**config.mk**
```make
export PLATFORM = asap7
export DESIGN_NAME = seven_segment_reader
export DESIGN_NICKNAME = d
export VERILOG_FILES = /design/src/rtl/seven_segment_reader.sv
export SDC_FILE = /design/constraint.sdc
export NUM_CORES = 1
export LEC_CHECK = 0
export ABC_AREA = 1
export ABC_CLOCK_PERIOD_IN_PS = 555
export BUFFER_PORTS_ARGS = -buffer_cell BUFx4_ASAP7_75t_R
export CAP_MARGIN = 10
export CORE_ASPECT_RATIO = 1.5
export CORE_MARGIN = 2
export CORE_UTILIZATION = 65
export CORNER = BC
export DETAILED_ROUTE_END_ITERATION = 12
export PLACE_DENSITY_LB_ADDON = 0.05
export SETUP_SLACK_MARGIN = 30.0
export SYNTH_ARGS = -nofsm -noshare
export SYNTH_HDL_FRONTEND = slang
export SYNTH_SLANG_ARGS = --single-unit
```
**constraint.sdc**
```tcl
# times in ps, capacitances in fF
create_clock -name clk -period 555 [get_ports clk]
set_clock_uncertainty 10 [all_clocks]
set_input_delay 27.75 -clock clk [delete_from_list [all_inputs] [get_ports clk]]
set_output_delay 27.75 -clock clk [all_outputs]
set_load 1 [all_outputs]
```
**src/rtl/seven_segment_reader.sv**
```systemverilog
// Recovers the nibble shown on each digit of a multiplexed active-high seven-segment bus.
// Define SEVSEG_READER_HEX_EN to also accept the A..F glyphs.
module seven_segment_reader #(
    parameter int unsigned NUM_DIGITS   = 4,
    parameter int unsigned STABLE_COUNT = 3,
    parameter int unsigned TIMEOUT      = 1000
) (
    input  logic                    clk,
    input  logic                    reset,
    input  logic [6:0]              seg,
    input  logic [NUM_DIGITS-1:0]   dig_sel,
    input  logic                    sample_en,
    output logic [4*NUM_DIGITS-1:0] digits,
    output logic [NUM_DIGITS-1:0]   digit_valid,
    output logic                    update,
    output logic                    err,
    output logic [1:0]              err_code,
    output logic                    stale
);
    localparam int unsigned TW     = $clog2(TIMEOUT + 1);
    localparam logic [3:0]  CntMax = 4'(STABLE_COUNT);
    localparam logic [TW-1:0] TLimit = TW'(TIMEOUT);

    // Returns {legal, blank, nibble}.
    function automatic logic [5:0] decode(input logic [6:0] s);
        logic [5:0] r;
        case (s)
            7'b0000000: r = 6'b11_0000;
            7'b1111110: r = 6'b10_0000;
            7'b0110000: r = 6'b10_0001;
            7'b1101101: r = 6'b10_0010;
            7'b1111001: r = 6'b10_0011;
            7'b0110011: r = 6'b10_0100;
            7'b1011011: r = 6'b10_0101;
            7'b1011111: r = 6'b10_0110;
            7'b1110000: r = 6'b10_0111;
            7'b1111111: r = 6'b10_1000;
            7'b1111011: r = 6'b10_1001;
`ifdef SEVSEG_READER_HEX_EN
            7'b1110111: r = 6'b10_1010;
            7'b0011111: r = 6'b10_1011;
            7'b1001110: r = 6'b10_1100;
            7'b0111101: r = 6'b10_1101;
            7'b1001111: r = 6'b10_1110;
            7'b1000111: r = 6'b10_1111;
`endif
            default:    r = 6'b00_0000;
        endcase
        return r;
    endfunction

    logic [NUM_DIGITS-1:0][4:0] cand_q, cand_d;
    logic [NUM_DIGITS-1:0][3:0] cnt_q, cnt_d;
    logic [4*NUM_DIGITS-1:0]    digits_q, digits_d;
    logic [NUM_DIGITS-1:0]      valid_q, valid_d;
    logic [TW-1:0]              tcnt_q, tcnt_d;
    logic                       stale_q, stale_d;
    logic                       update_q, update_d;
    logic                       err_q, err_d;
    logic [1:0]                 code_q, code_d;

    logic       dec_legal, dec_blank;
    logic [3:0] dec_nib;
    logic       sel_onehot;
    logic       match;

    assign {dec_legal, dec_blank, dec_nib} = decode(seg);
    assign sel_onehot = (dig_sel != '0) && ((dig_sel & (dig_sel - NUM_DIGITS'(1))) == '0);

    always_comb begin
        cand_d   = cand_q;
        cnt_d    = cnt_q;
        digits_d = digits_q;
        valid_d  = valid_q;
        tcnt_d   = tcnt_q;
        stale_d  = stale_q;
        err_d    = 1'b0;
        code_d   = 2'b00;
        match    = 1'b0;
        if (sample_en) begin
            tcnt_d  = '0;
            stale_d = 1'b0;
            if (!sel_onehot) begin
                err_d  = 1'b1;
                code_d = 2'b10;
            end else begin
                for (int k = 0; k < NUM_DIGITS; k++) begin
                    if (dig_sel[k]) begin
                        if (!dec_legal) begin
                            err_d    = 1'b1;
                            code_d   = 2'b01;
                            cnt_d[k] = '0;
                        end else begin
                            match = (cand_q[k] == {dec_blank, dec_nib}) && (cnt_q[k] != '0);
                            if (match) begin
                                if (cnt_q[k] != CntMax) cnt_d[k] = cnt_q[k] + 4'd1;
                            end else begin
                                cand_d[k] = {dec_blank, dec_nib};
                                cnt_d[k]  = 4'd1;
                            end
                            // Only the sample that brings the count up to CntMax commits.
                            if (cnt_d[k] == CntMax && !(match && cnt_q[k] == CntMax)) begin
                                digits_d[4*k +: 4] = dec_nib;
                                valid_d[k]         = ~dec_blank;
                            end
                        end
                    end
                end
            end
        end else if (tcnt_q != TLimit) begin
            tcnt_d = tcnt_q + TW'(1);
            if (tcnt_d == TLimit) begin
                stale_d = 1'b1;
                valid_d = '0;
                cnt_d   = '0;
                err_d   = 1'b1;
                code_d  = 2'b11;
            end
        end
        update_d = (digits_d != digits_q) || (valid_d != valid_q);
    end

    always_ff @(posedge clk) begin
        if (reset) begin
            cand_q   <= '0;
            cnt_q    <= '0;
            digits_q <= '0;
            valid_q  <= '0;
            tcnt_q   <= '0;
            stale_q  <= 1'b0;
            update_q <= 1'b0;
            err_q    <= 1'b0;
            code_q   <= 2'b00;
        end else begin
            cand_q   <= cand_d;
            cnt_q    <= cnt_d;
            digits_q <= digits_d;
            valid_q  <= valid_d;
            tcnt_q   <= tcnt_d;
            stale_q  <= stale_d;
            update_q <= update_d;
            err_q    <= err_d;
            code_q   <= code_d;
        end
    end

    assign digits      = digits_q;
    assign digit_valid = valid_q;
    assign update      = update_q;
    assign err         = err_q;
    assign err_code    = code_q;
    assign stale       = stale_q;

endmodule

```
==> results.py, run 1 <==
metrics = {
    "status": {
        "status": "complete, no violations",
    },
    "worst_setup_path": {
        "start_kind": "input pin",
        "cp_max_fo": 14,
        "required_ps": 582,
        "endpoint_kind": "register",
        "critPathKind": "in2reg",
        "cp.arrival_ps": 367,
    },
    "global_routing": {
        "grt_overflow": 0,
        "grt_pass1_vias": 5462,
        "grt_max_degree": 54,
        "track_usage": 0.0843,
        "grt_first_pass_wirelength_microns": 2610,
    },
    "synth": {
        "syn_nets": 720,
        "synth-seq-cells": 71,
        "synth_ff_type": "DFFHQNx1",
        "yosysWarnings": 1,
        "syn_inst": 706,
        "ys_async_sr_fraction": 0,
        "syn_area_sq_um": 81.0,
        "synth_cell_type_count": 34,
        "syn-mean-instance-area_sq_um": 0.115,
        "yosysSeqAreaShare": 0.256,
    },
    "detailed_routing": {
        "wl_m2_microns": 536,
        "wl_per_cell_microns": 1.94,
        "drc": 0,
        "drtIter0Drc": 94,
        "routed_wl_microns": 1630,
        "drt_pass1_iterations": 6,
        "m3WireLength_microns": 938,
        "via_count": 5750,
        "via_per_inst": 6.88,
        "ant_nets": 0,
        "dr_wl_m4_microns": 119,
    },
    "placed_design": {
        "port_buffers": 38,
        "gp_congestion": 0.585,
        "dp.cells": 818,
        "dp_hpwl_microns": 1270,
        "pre_cts_slack_ps": 169,
    },
    "timing": {
        "min_period_ps": 340,
        "slew_violations": 0,
        "max_freq_ghz": 2.94,
        "setup_violations": 0,
        "rsz0062_at_grt": "false",
        "postLayoutSetupSlackWorst_ps": 215,
        "tns_ps": 0,
        "hold_viol_final": 0,
        "fin_crit_sh": 0.612,
        "relSlewSlack": 0.229,
        "max_slew.worst_pin.slew_ps": 247,
    },
    "finish": {
        "nets": 745,
        "syn2layout_area_growth_pct": 8.55,
        "multi_input_area_sq_um": 52.5,
        "final_cells": 836,
        "antenna_cells": 0,
        "mostFrequentLayoutCell": "INVx1",
        "fillers": 680,
        "regArea_sq_um": 20.7,
        "final_cell_mix": "INVx1 (123), NAND2x1 (100), NOR2x1 (73)",
        "layout-drive-gt1-share": 0.247,
    },
    "power": {
        "p_sw_uw": 121,
        "pwr-share-seq": 0.469,
        "share_comb_of_total_power": 0.155,
        "p_clk_frac": 0.376,
        "swShare": 0.288,
        "internal_power_uw": 300,
        "cellPowerDensity_nw_per_um2": 4790,
        "ir_drop_mv": 1.50,
        "leakage_uw": 0.0576,
    },
    "die": {
        "io_pins": 39,
        "row_count": 50,
        "initial_core_util": 0.665,
        "core_area_sq_um": 122,
        "die_height_microns": 17.7,
        "die_x_microns": 13.1,
        "die_area_sq_um": 232,
    },
    "clocking": {
        "clk_pin_slew_ps": 19,
        "cts_buffers": 9,
        "cts.sinks": 71,
        "cts_root_buf": "BUFx4",
        "clockBufferDepth": 2,
        "clock_latency_ps": 48,
        "cts_tree": "done",
        "htreeDepth": 3,
        "cts_setup_buffers": 0,
    },
    "flow_run": {
        "drv_cap": 0,
    },
    "hold_path": {
        "hold_path.class": "in2reg",
    },
}
==> cell families (layout without fill, tap and decap cells) <==
logic type	count (synthesis)	count (layout)	share of synthesized area
xor gates and xnor gates	23	23	0.0455
and+or+nand+nor	318	318	0.407
DFF	71	71	0.256
AOI/OAI and AO/OA	142	142	0.196
buffers and inverters	152	182	0.0961
==> worst max-delay path, cell delays in order <==
cell,delay (ps)
BUFx4,20
NOR2x1,20
NAND2x2,25
OAI22x1,51
NOR2x2,47
NAND2x2,35
NAND2x2,14
INVx2,11
NAND3x2,21
OR3x1,30
NAND2x1,10
NOR2x1,10
NAND2x1,12
NOR3x1,14
AOI21x1,10
==> synth_stat cells, types with 11 or more instances <==
library cell | count | share of area
OA21x2 | 15 | 0.019
INVx1 | 123 | 0.066
AND3x1 | 31 | 0.033
OAI21x1 | 26 | 0.037
OA211x2 | 47 | 0.068
NOR3x1 | 24 | 0.048
XOR2x2 | 22 | 0.044
NAND3x1 | 24 | 0.048
NAND2x1 | 100 | 0.11
AND2x2 | 22 | 0.024
NOR2x1 | 73 | 0.079
BUFx2 | 17 | 0.015
AOI21x1 | 24 | 0.035
OR4x1 | 11 | 0.014
AO21x1 | 24 | 0.026
DFFHQNx1 | 71 | 0.26
==> flip-flops by register name, indices dropped and copies added, names as in the netlist <==
register	count
cand_q	20
cnt_q	16
digits	16
tcnt_q	10
digit_valid	4
err_code	2
err	1
stale	1
update	1
==> metal layers <==
layer,up-vias,GRT usage,share of wire
M7,-,0,0
M3,229,0.198,0.58
M2,3135,0.160,0.33
M4,40,0.0227,0.073
M5,0,0.0212,0.019
M6,0,0,0
M1,2346,-,-
==> timing repair <==
item | in CTS | in global routing
endpoints found under the hold margin | 6 | 0
resized for setup | 0 | 0
hold buffers | 2 | 0
==> power groups by stage <==
stage | registers, uW | clock network [uW] | logic [uW]
3_3_place_gp | 205 | 0 | 63.8
3_5_place_dp | 205 | 0 | 64.5
5_1_grt | 198 | 166 | 67.9
6_report | 198 | 158 | 65.2
2_1_floorplan | 205 | 0 | 53.7
4_1_cts | 198 | 159 | 65.0
==> cell type report <==
| cell class | instances | share of cell area |
|---|---|---|
| Clock buffer | 12 | 0.0184 |
| Clock inverter | 4 | 0.00680 |
| Inverter | 126 | 0.0632 |
| Multi-Input combinational cell | 483 | 0.597 |
| Sequential cell | 71 | 0.235 |
| Tap cell | 100 | 0.0332 |
| Timing Repair Buffer | 40 | 0.0458 |
==> path summary, 6_finish.rpt <==
path,startpoint,depth (start not counted),slack (ps),to
max,seg[3],15,215,update
min,reset,4,5,cnt_q[14]
max reg2reg,tcnt_q[0],12,241,cnt_q[6]
min reg2reg,digits[2],1,33,digits[2]
==> stage by stage <==
step	area [sq um]	total power, uW	hold slack (ps)	utilization
finish	87.9	421	4.69	0.722
global route	87.9	431	2.15	0.722
CTS	87.9	422	3.04	0.722
detailed placement	85.6	270	32.0	0.703
global placement	85.6	269	30.4	0.703
floorplan	81.0	259	29.1	-
Note: power is estimated with default switching activity, not from simulation.
==> run 2, diff against run 1 <==
--- a/config.mk
+++ b/config.mk
@@ -6,12 +6,12 @@
 export NUM_CORES = 1
 export LEC_CHECK = 0
 export ABC_AREA = 1
-export ABC_CLOCK_PERIOD_IN_PS = 555
+export ABC_CLOCK_PERIOD_IN_PS = 280
 export BUFFER_PORTS_ARGS = -buffer_cell BUFx4_ASAP7_75t_R
 export CAP_MARGIN = 10
 export CORE_ASPECT_RATIO = 1.5
 export CORE_MARGIN = 2
-export CORE_UTILIZATION = 65
+export CORE_UTILIZATION = 56
 export CORNER = BC
 export DETAILED_ROUTE_END_ITERATION = 12
 export PLACE_DENSITY_LB_ADDON = 0.05
==> constraint.sdc (replaced) <==
# times in ps, capacitances in fF
create_clock -name clk -period 280 [get_ports clk]
set_clock_uncertainty 10 [all_clocks]
set_input_delay 14 -clock clk [delete_from_list [all_inputs] [get_ports clk]]
set_output_delay 14 -clock clk [all_outputs]
set_load 1 [all_outputs]
==> run 2 against run 1 <==
Net effect: the run now ends with hold timing unresolved; cell area up 19%; worst hold slack worse by 33 ps; global-route usage up 0.096 points; wire length up 13%; final cell count up 18%; utilization up 3.3 points; first-iteration DRC count up 30%; sequential share of layout area down 3.8 points; worst setup slack worse by 210 ps; count of clock-buffer cells in the layout up 1; flip-flop and latch count unchanged; sequential power up 98%.
==> results.py, run 2 (synthesis gave the netlist of run 1 again) <==
metrics = {
    "worst_setup_path": {
        "reg2reg_to": "update",
        "ff2ff_setup_slack_ps": 4,
        "start_kind": "register",
        "required_ps": 309,
        "cp.arrival_ps": 305,
        "r2r_start": "cnt_q[4]",
        "crit_buf_inv": 3,
        "crit_start": "cnt_q[4]",
        "crit_path_cell_trace": "NOR2x1, NAND2x1, XOR2x2, INVx2, OR4x1, BUFx3, NOR2x2, NAND3x2, BUFx3, OR3x1, AND4x1, NAND2x1, NOR2x1, AOI21x1",
        "cp-endpoint": "update",
        "worst_path_max_delay_cell": "DFFHQNx1",
        "cp_max_fo": 5,
        "cp_top_family": "simple AND/OR/NAND/NOR gates",
        "critPathKind": "reg2reg",
        "cp.depth": 14,
        "ff2ff_path_depth": 14,
        "endpoint_kind": "register",
        "slowest_delay_ps": 43,
    },
    "finish": {
        "antenna_cells": 0,
        "final_util": 0.755,
        "largest_register_ffs": 20,
        "final_cell_mix": "BUFx3 (125), INVx1 (110), NAND2x1 (95)",
        "mostFrequentLayoutCell": "BUFx3",
        "syn2layout_area_growth_pct": 29.6,
        "nets": 891,
        "layout-drive-gt1-share": 0.415,
        "top_register": "cand_q",
        "final_cells": 988,
    },
    "placed_design": {
        "dp_hpwl_microns": 1440,
        "dp.cells": 938,
        "port_buffers": 38,
        "gp_congestion": 0.595,
    },
    "die": {
        "io_pins": 39,
        "die_area_sq_um": 259,
        "die_height_microns": 18.7,
        "initial_core_util": 0.582,
        "row_count": 53,
        "core_area_sq_um": 139,
        "die_x_microns": 13.8,
    },
    "detailed_routing": {
        "routed_wl_microns": 1840,
        "drtIter0Drc": 122,
        "wl_per_cell_microns": 1.86,
        "via_per_inst": 6.51,
        "drc": 0,
        "drt_pass1_iterations": 4,
        "via_count": 6433,
        "ant_nets": 0,
    },
    "clocking": {
        "cts_tree": "done",
        "cts_root_buf": "BUFx4",
        "cts_buffers": 9,
        "htreeDepth": 3,
        "clock_latency_ps": 49,
        "clockBufferDepth": 2,
        "cts.sinks": 71,
        "clk_pin_slew_ps": 19,
    },
    "timing": {
        "min_period_ps": 276,
        "tns_ps": 0,
        "max_freq_ghz": 3.62,
        "hold_viol_final": 7,
        "slew_violations": 0,
        "fin_crit_sh": 0.987,
        "setup_violations": 0,
        "relSlewSlack": 0.809,
        "whs_ps": -28.5,
        "rsz0062_at_grt": "true",
        "max_slew.worst_pin.slew_ps": 61.2,
    },
    "global_routing": {
        "grt_max_degree": 29,
        "grt_first_pass_wirelength_microns": 2910,
        "grt_pass1_vias": 6164,
        "grt_overflow": 0,
        "track_usage": 0.0852,
    },
    "flow_run": {
        "drv_cap": 0,
    },
    "power": {
        "p_clk_frac": 0.404,
        "internal_power_uw": 700,
        "cellPowerDensity_nw_per_um2": 9150,
        "swShare": 0.271,
        "ir_drop_mv": 4.31,
        "leakage_uw": 0.0800,
        "p_sw_uw": 261,
        "totalPowerFinal_uw": 960,
        "share_comb_of_total_power": 0.189,
        "pwr-share-seq": 0.408,
    },
    "status": {
        "violations": "hold timing",
        "status": "complete, but fails checks",
    },
    "hold_path": {
        "holdPathStages": 2,
        "hold_path.class": "in2reg",
    },
}
## run 2: changes by cell type in the layout (fill, tap and decap cells not counted), sizes merged
cell	delta
BUF	+147
CKINVDC	-1
## run 2: worst min-delay path by stage
stage	slack, ps	to	start
2_1_floorplan	21	update	reset
3_3_place_gp	23	update	reset
3_5_place_dp	23	update	reset
4_1_cts	-31	update	reset
5_1_grt	-31	update	reset
6_report	-29	update	reset
## run 2: layout make-up
cell class	count	area (sq um)
Multi-Input combinational cell	483	54.7
Fill cell	746	34.1
Sequential cell	71	20.7
Timing Repair Buffer	186	18.1
Inverter	126	5.83
Tap cell	106	3.09
Clock buffer	13	2.26
Clock inverter	3	0.292
## run 2: worst register-to-register path, delay by kind of cell (launching register included)
family / cells / stage delay, ps
AOI/OAI and AO/OA: 1 / 9
xor gates and xnor gates: 1 / 27
buffers and inverters: 3 / 44
DFF: 1 / 43
and+or+nand+nor: 9 / 134
## run 2: metrics by stage
step	setup WS, ps	cell area (sq um)
4_1_cts	0.731	102
3_3_place_gp	-22.9	97.5
5_1_grt	-4.12	105
2_1_floorplan	-8.11	82.3
6_report	3.62	105
3_5_place_dp	-27.1	97.5
## run 2: per-layer routing
| layer | track usage | share of wire | wire length [microns] | up-vias |
|---|---|---|---|---|
| M7 | 0 | 0 | 0 | - |
| M6 | 0 | 0 | 0 | 0 |
| M5 | 0.0180 | 0.029 | 54 | 0 |
| M4 | 0.0219 | 0.072 | 133 | 47 |
| M3 | 0.207 | 0.57 | 1040 | 284 |
| M2 | 0.158 | 0.33 | 607 | 3466 |
| M1 | - | - | - | 2636 |
## run 2: repair_timing
action                                  in CTS  in global routing
endpoints found under the setup margin      26                 40
setup buffers                               15                 17
pin swaps                                   21                 28
resized for setup                           17                 27
hold endpoints to repair                     7                  7
cloned                                       1                  1
## run 2: power by group through the flow
stage | Sequential (uW) | Combinational, uW | Clock (uW)
floorplan | 406 | 109 | 0
detailed placement | 406 | 163 | 0
global route | 392 | 188 | 402
global placement | 406 | 161 | 0
CTS | 392 | 171 | 388
finish | 392 | 181 | 388
==> run 3, diff against run 2 <==
--- a/config.mk
+++ b/config.mk
@@ -11,10 +11,11 @@
 export CAP_MARGIN = 10
 export CORE_ASPECT_RATIO = 1.5
 export CORE_MARGIN = 2
-export CORE_UTILIZATION = 56
+export CORE_UTILIZATION = 42
 export CORNER = BC
 export DETAILED_ROUTE_END_ITERATION = 12
 export PLACE_DENSITY_LB_ADDON = 0.05
+export REMOVE_ABC_BUFFERS = 1
 export SETUP_SLACK_MARGIN = 30.0
 export SYNTH_ARGS = -nofsm -noshare
 export SYNTH_HDL_FRONTEND = slang
==> run 3 against run 2 <==
Net effect: the flow now finishes without violations; final cell count up 3.1%; power down 3.7%; sequential share of layout area down 0.42 points; count of clock-buffer cells in the layout up 1; cell area up 2.2%; highest routed layer unchanged.
==> results.py, run 3 (synthesis gave the netlist of run 1 again) <==
metrics = {
    "detailed_routing": {
        "ant_nets": 0,
        "via_per_inst": 6.37,
        "drc": 0,
        "wl_m2_microns": 714,
        "drtIter0Drc": 104,
        "via_count": 6495,
        "wl_per_cell_microns": 2.00,
        "routed_wl_microns": 2040,
        "drt_pass1_iterations": 4,
        "dr_wl_m4_microns": 112,
        "top_layer_used": "M5",
        "m3WireLength_microns": 1160,
    },
    "power": {
        "p_sw_uw": 258,
        "swShare": 0.279,
        "pwr-share-seq": 0.424,
        "internal_power_uw": 667,
        "p_clk_frac": 0.374,
        "cellPowerDensity_nw_per_um2": 8630,
        "ir_drop_mv": 4.51,
        "share_comb_of_total_power": 0.203,
        "leakage_uw": 0.0831,
    },
    "finish": {
        "syn2layout_area_growth_pct": 32.4,
        "mostFrequentLayoutCell": "BUFx3",
        "antenna_cells": 0,
        "regArea_sq_um": 20.7,
        "multi_input_area_sq_um": 54.9,
        "fillers": 1064,
        "stdcell_area_sq_um": 107,
        "nets": 904,
        "layout-drive-gt1-share": 0.426,
        "top_register": "cand_q",
        "final_cell_mix": "BUFx3 (117), INVx1 (112), NAND2x1 (91)",
        "final_cells": 1019,
        "largest_register_ffs": 20,
    },
    "clocking": {
        "clockBufferDepth": 2,
        "cts_root_buf": "BUFx4",
        "cts.sinks": 71,
        "clk_pin_slew_ps": 18,
        "clock_latency_ps": 50,
        "htreeDepth": 3,
        "cts_buffers": 9,
        "cts_tree": "done",
    },
    "global_routing": {
        "track_usage": 0.0767,
        "grt_pass1_vias": 6290,
        "grt_first_pass_wirelength_microns": 3120,
        "grt_overflow": 0,
        "grt_max_degree": 30,
    },
    "die": {
        "initial_core_util": 0.429,
        "row_count": 62,
        "io_pins": 39,
        "die_area_sq_um": 322,
        "die_height_microns": 21.0,
        "core_area_sq_um": 189,
        "die_x_microns": 15.3,
    },
    "timing": {
        "setup_violations": 0,
        "min_period_ps": 278,
        "max_slew.worst_pin.slew_ps": 65.9,
        "relSlewSlack": 0.794,
        "whs_ps": 7.18,
        "hold_viol_final": 0,
        "rsz0062_at_grt": "true",
        "max_freq_ghz": 3.60,
        "slew_violations": 0,
        "fin_crit_sh": 0.993,
    },
    "worst_setup_path": {
        "cp.arrival_ps": 307,
        "cp_max_fo": 3,
        "endpoint_kind": "register",
        "critPathKind": "reg2reg",
        "ff2ff_setup_slack_ps": 2,
        "start_kind": "register",
        "required_ps": 309,
    },
    "placed_design": {
        "dp.cells": 965,
        "dp_hpwl_microns": 1590,
        "gp_congestion": 0.564,
        "place_area_sq_um": 97.8,
        "port_buffers": 38,
    },
    "hold_path": {
        "hold_path.class": "in2reg",
    },
    "status": {
        "status": "complete, no violations",
    },
    "flow_run": {
        "drv_cap": 0,
    },
}
-- run 3: layer usage --
metal	vias up	track usage
M1	2664	-
M2	3557	0.144
M3	235	0.186
M4	39	0.0183
M5	0	0.0169
M6	0	0
M7	-	0
-- run 3: area by class of cell --
type                       count  share of cell area
clock buffer                  14              0.0188
clock inverter                 2             0.00177
timing repair buffer         198               0.187
multi-input combinational    484               0.512
inverter                     126              0.0536
sequential                    71               0.193
tap                          124              0.0337
-- run 3: worst paths after layout --
kind / from / to / cells past startpoint
worst max-delay path: cnt_q[12] / update / 15
worst max register to register: cnt_q[12] / update / 15
worst min register to register: digits[2] / digits[2] / 1
worst min-delay path: reset / update / 5
-- run 3: worst max-delay path, cell delays in order (launching register included) --
cell and delay (ps):
DFFHQNx1 42, INVx1 15, NAND2x2 14, NOR2x1 12, XOR2x2 28, AND4x1 25
NAND2x1 12, INVx2 13, NAND3x1 14, NOR3x1 13, NOR2x1 12, NAND2x1 11
NOR2x1 10, NAND2x1 12, NOR3x1 14, AOI21x1 9
-- run 3: power by group through the flow --
stage | logic [uW] | clock network (uW) | registers (uW)
after detailed placement | 163 | 0 | 406
after floorplan | 99.6 | 0 | 406
final | 188 | 346 | 392
after CTS | 171 | 349 | 392
after global placement | 162 | 0 | 406
after global routing | 194 | 360 | 392
-- run 3: through the flow --
stage	total power, uW	utilization	setup slack (ps)	setup TNS [ps]
2_1_floorplan	506	-	-45.0	-551
3_3_place_gp	568	0.518	-29.3	-280
3_5_place_dp	569	0.518	-30.3	-346
4_1_cts	912	0.546	-1.99	-1.99
5_1_grt	946	0.568	-8.46	-8.46
6_report	925	0.568	2.03	0
-- run 3: repair_timing --
action	in CTS	in global routing
setup endpoints to repair	34	45
hold buffers	3	0
gates resized for setup	37	42
cloned	0	3
pin swaps	39	48
setup buffers	14	18
endpoints found under the hold margin	7	0
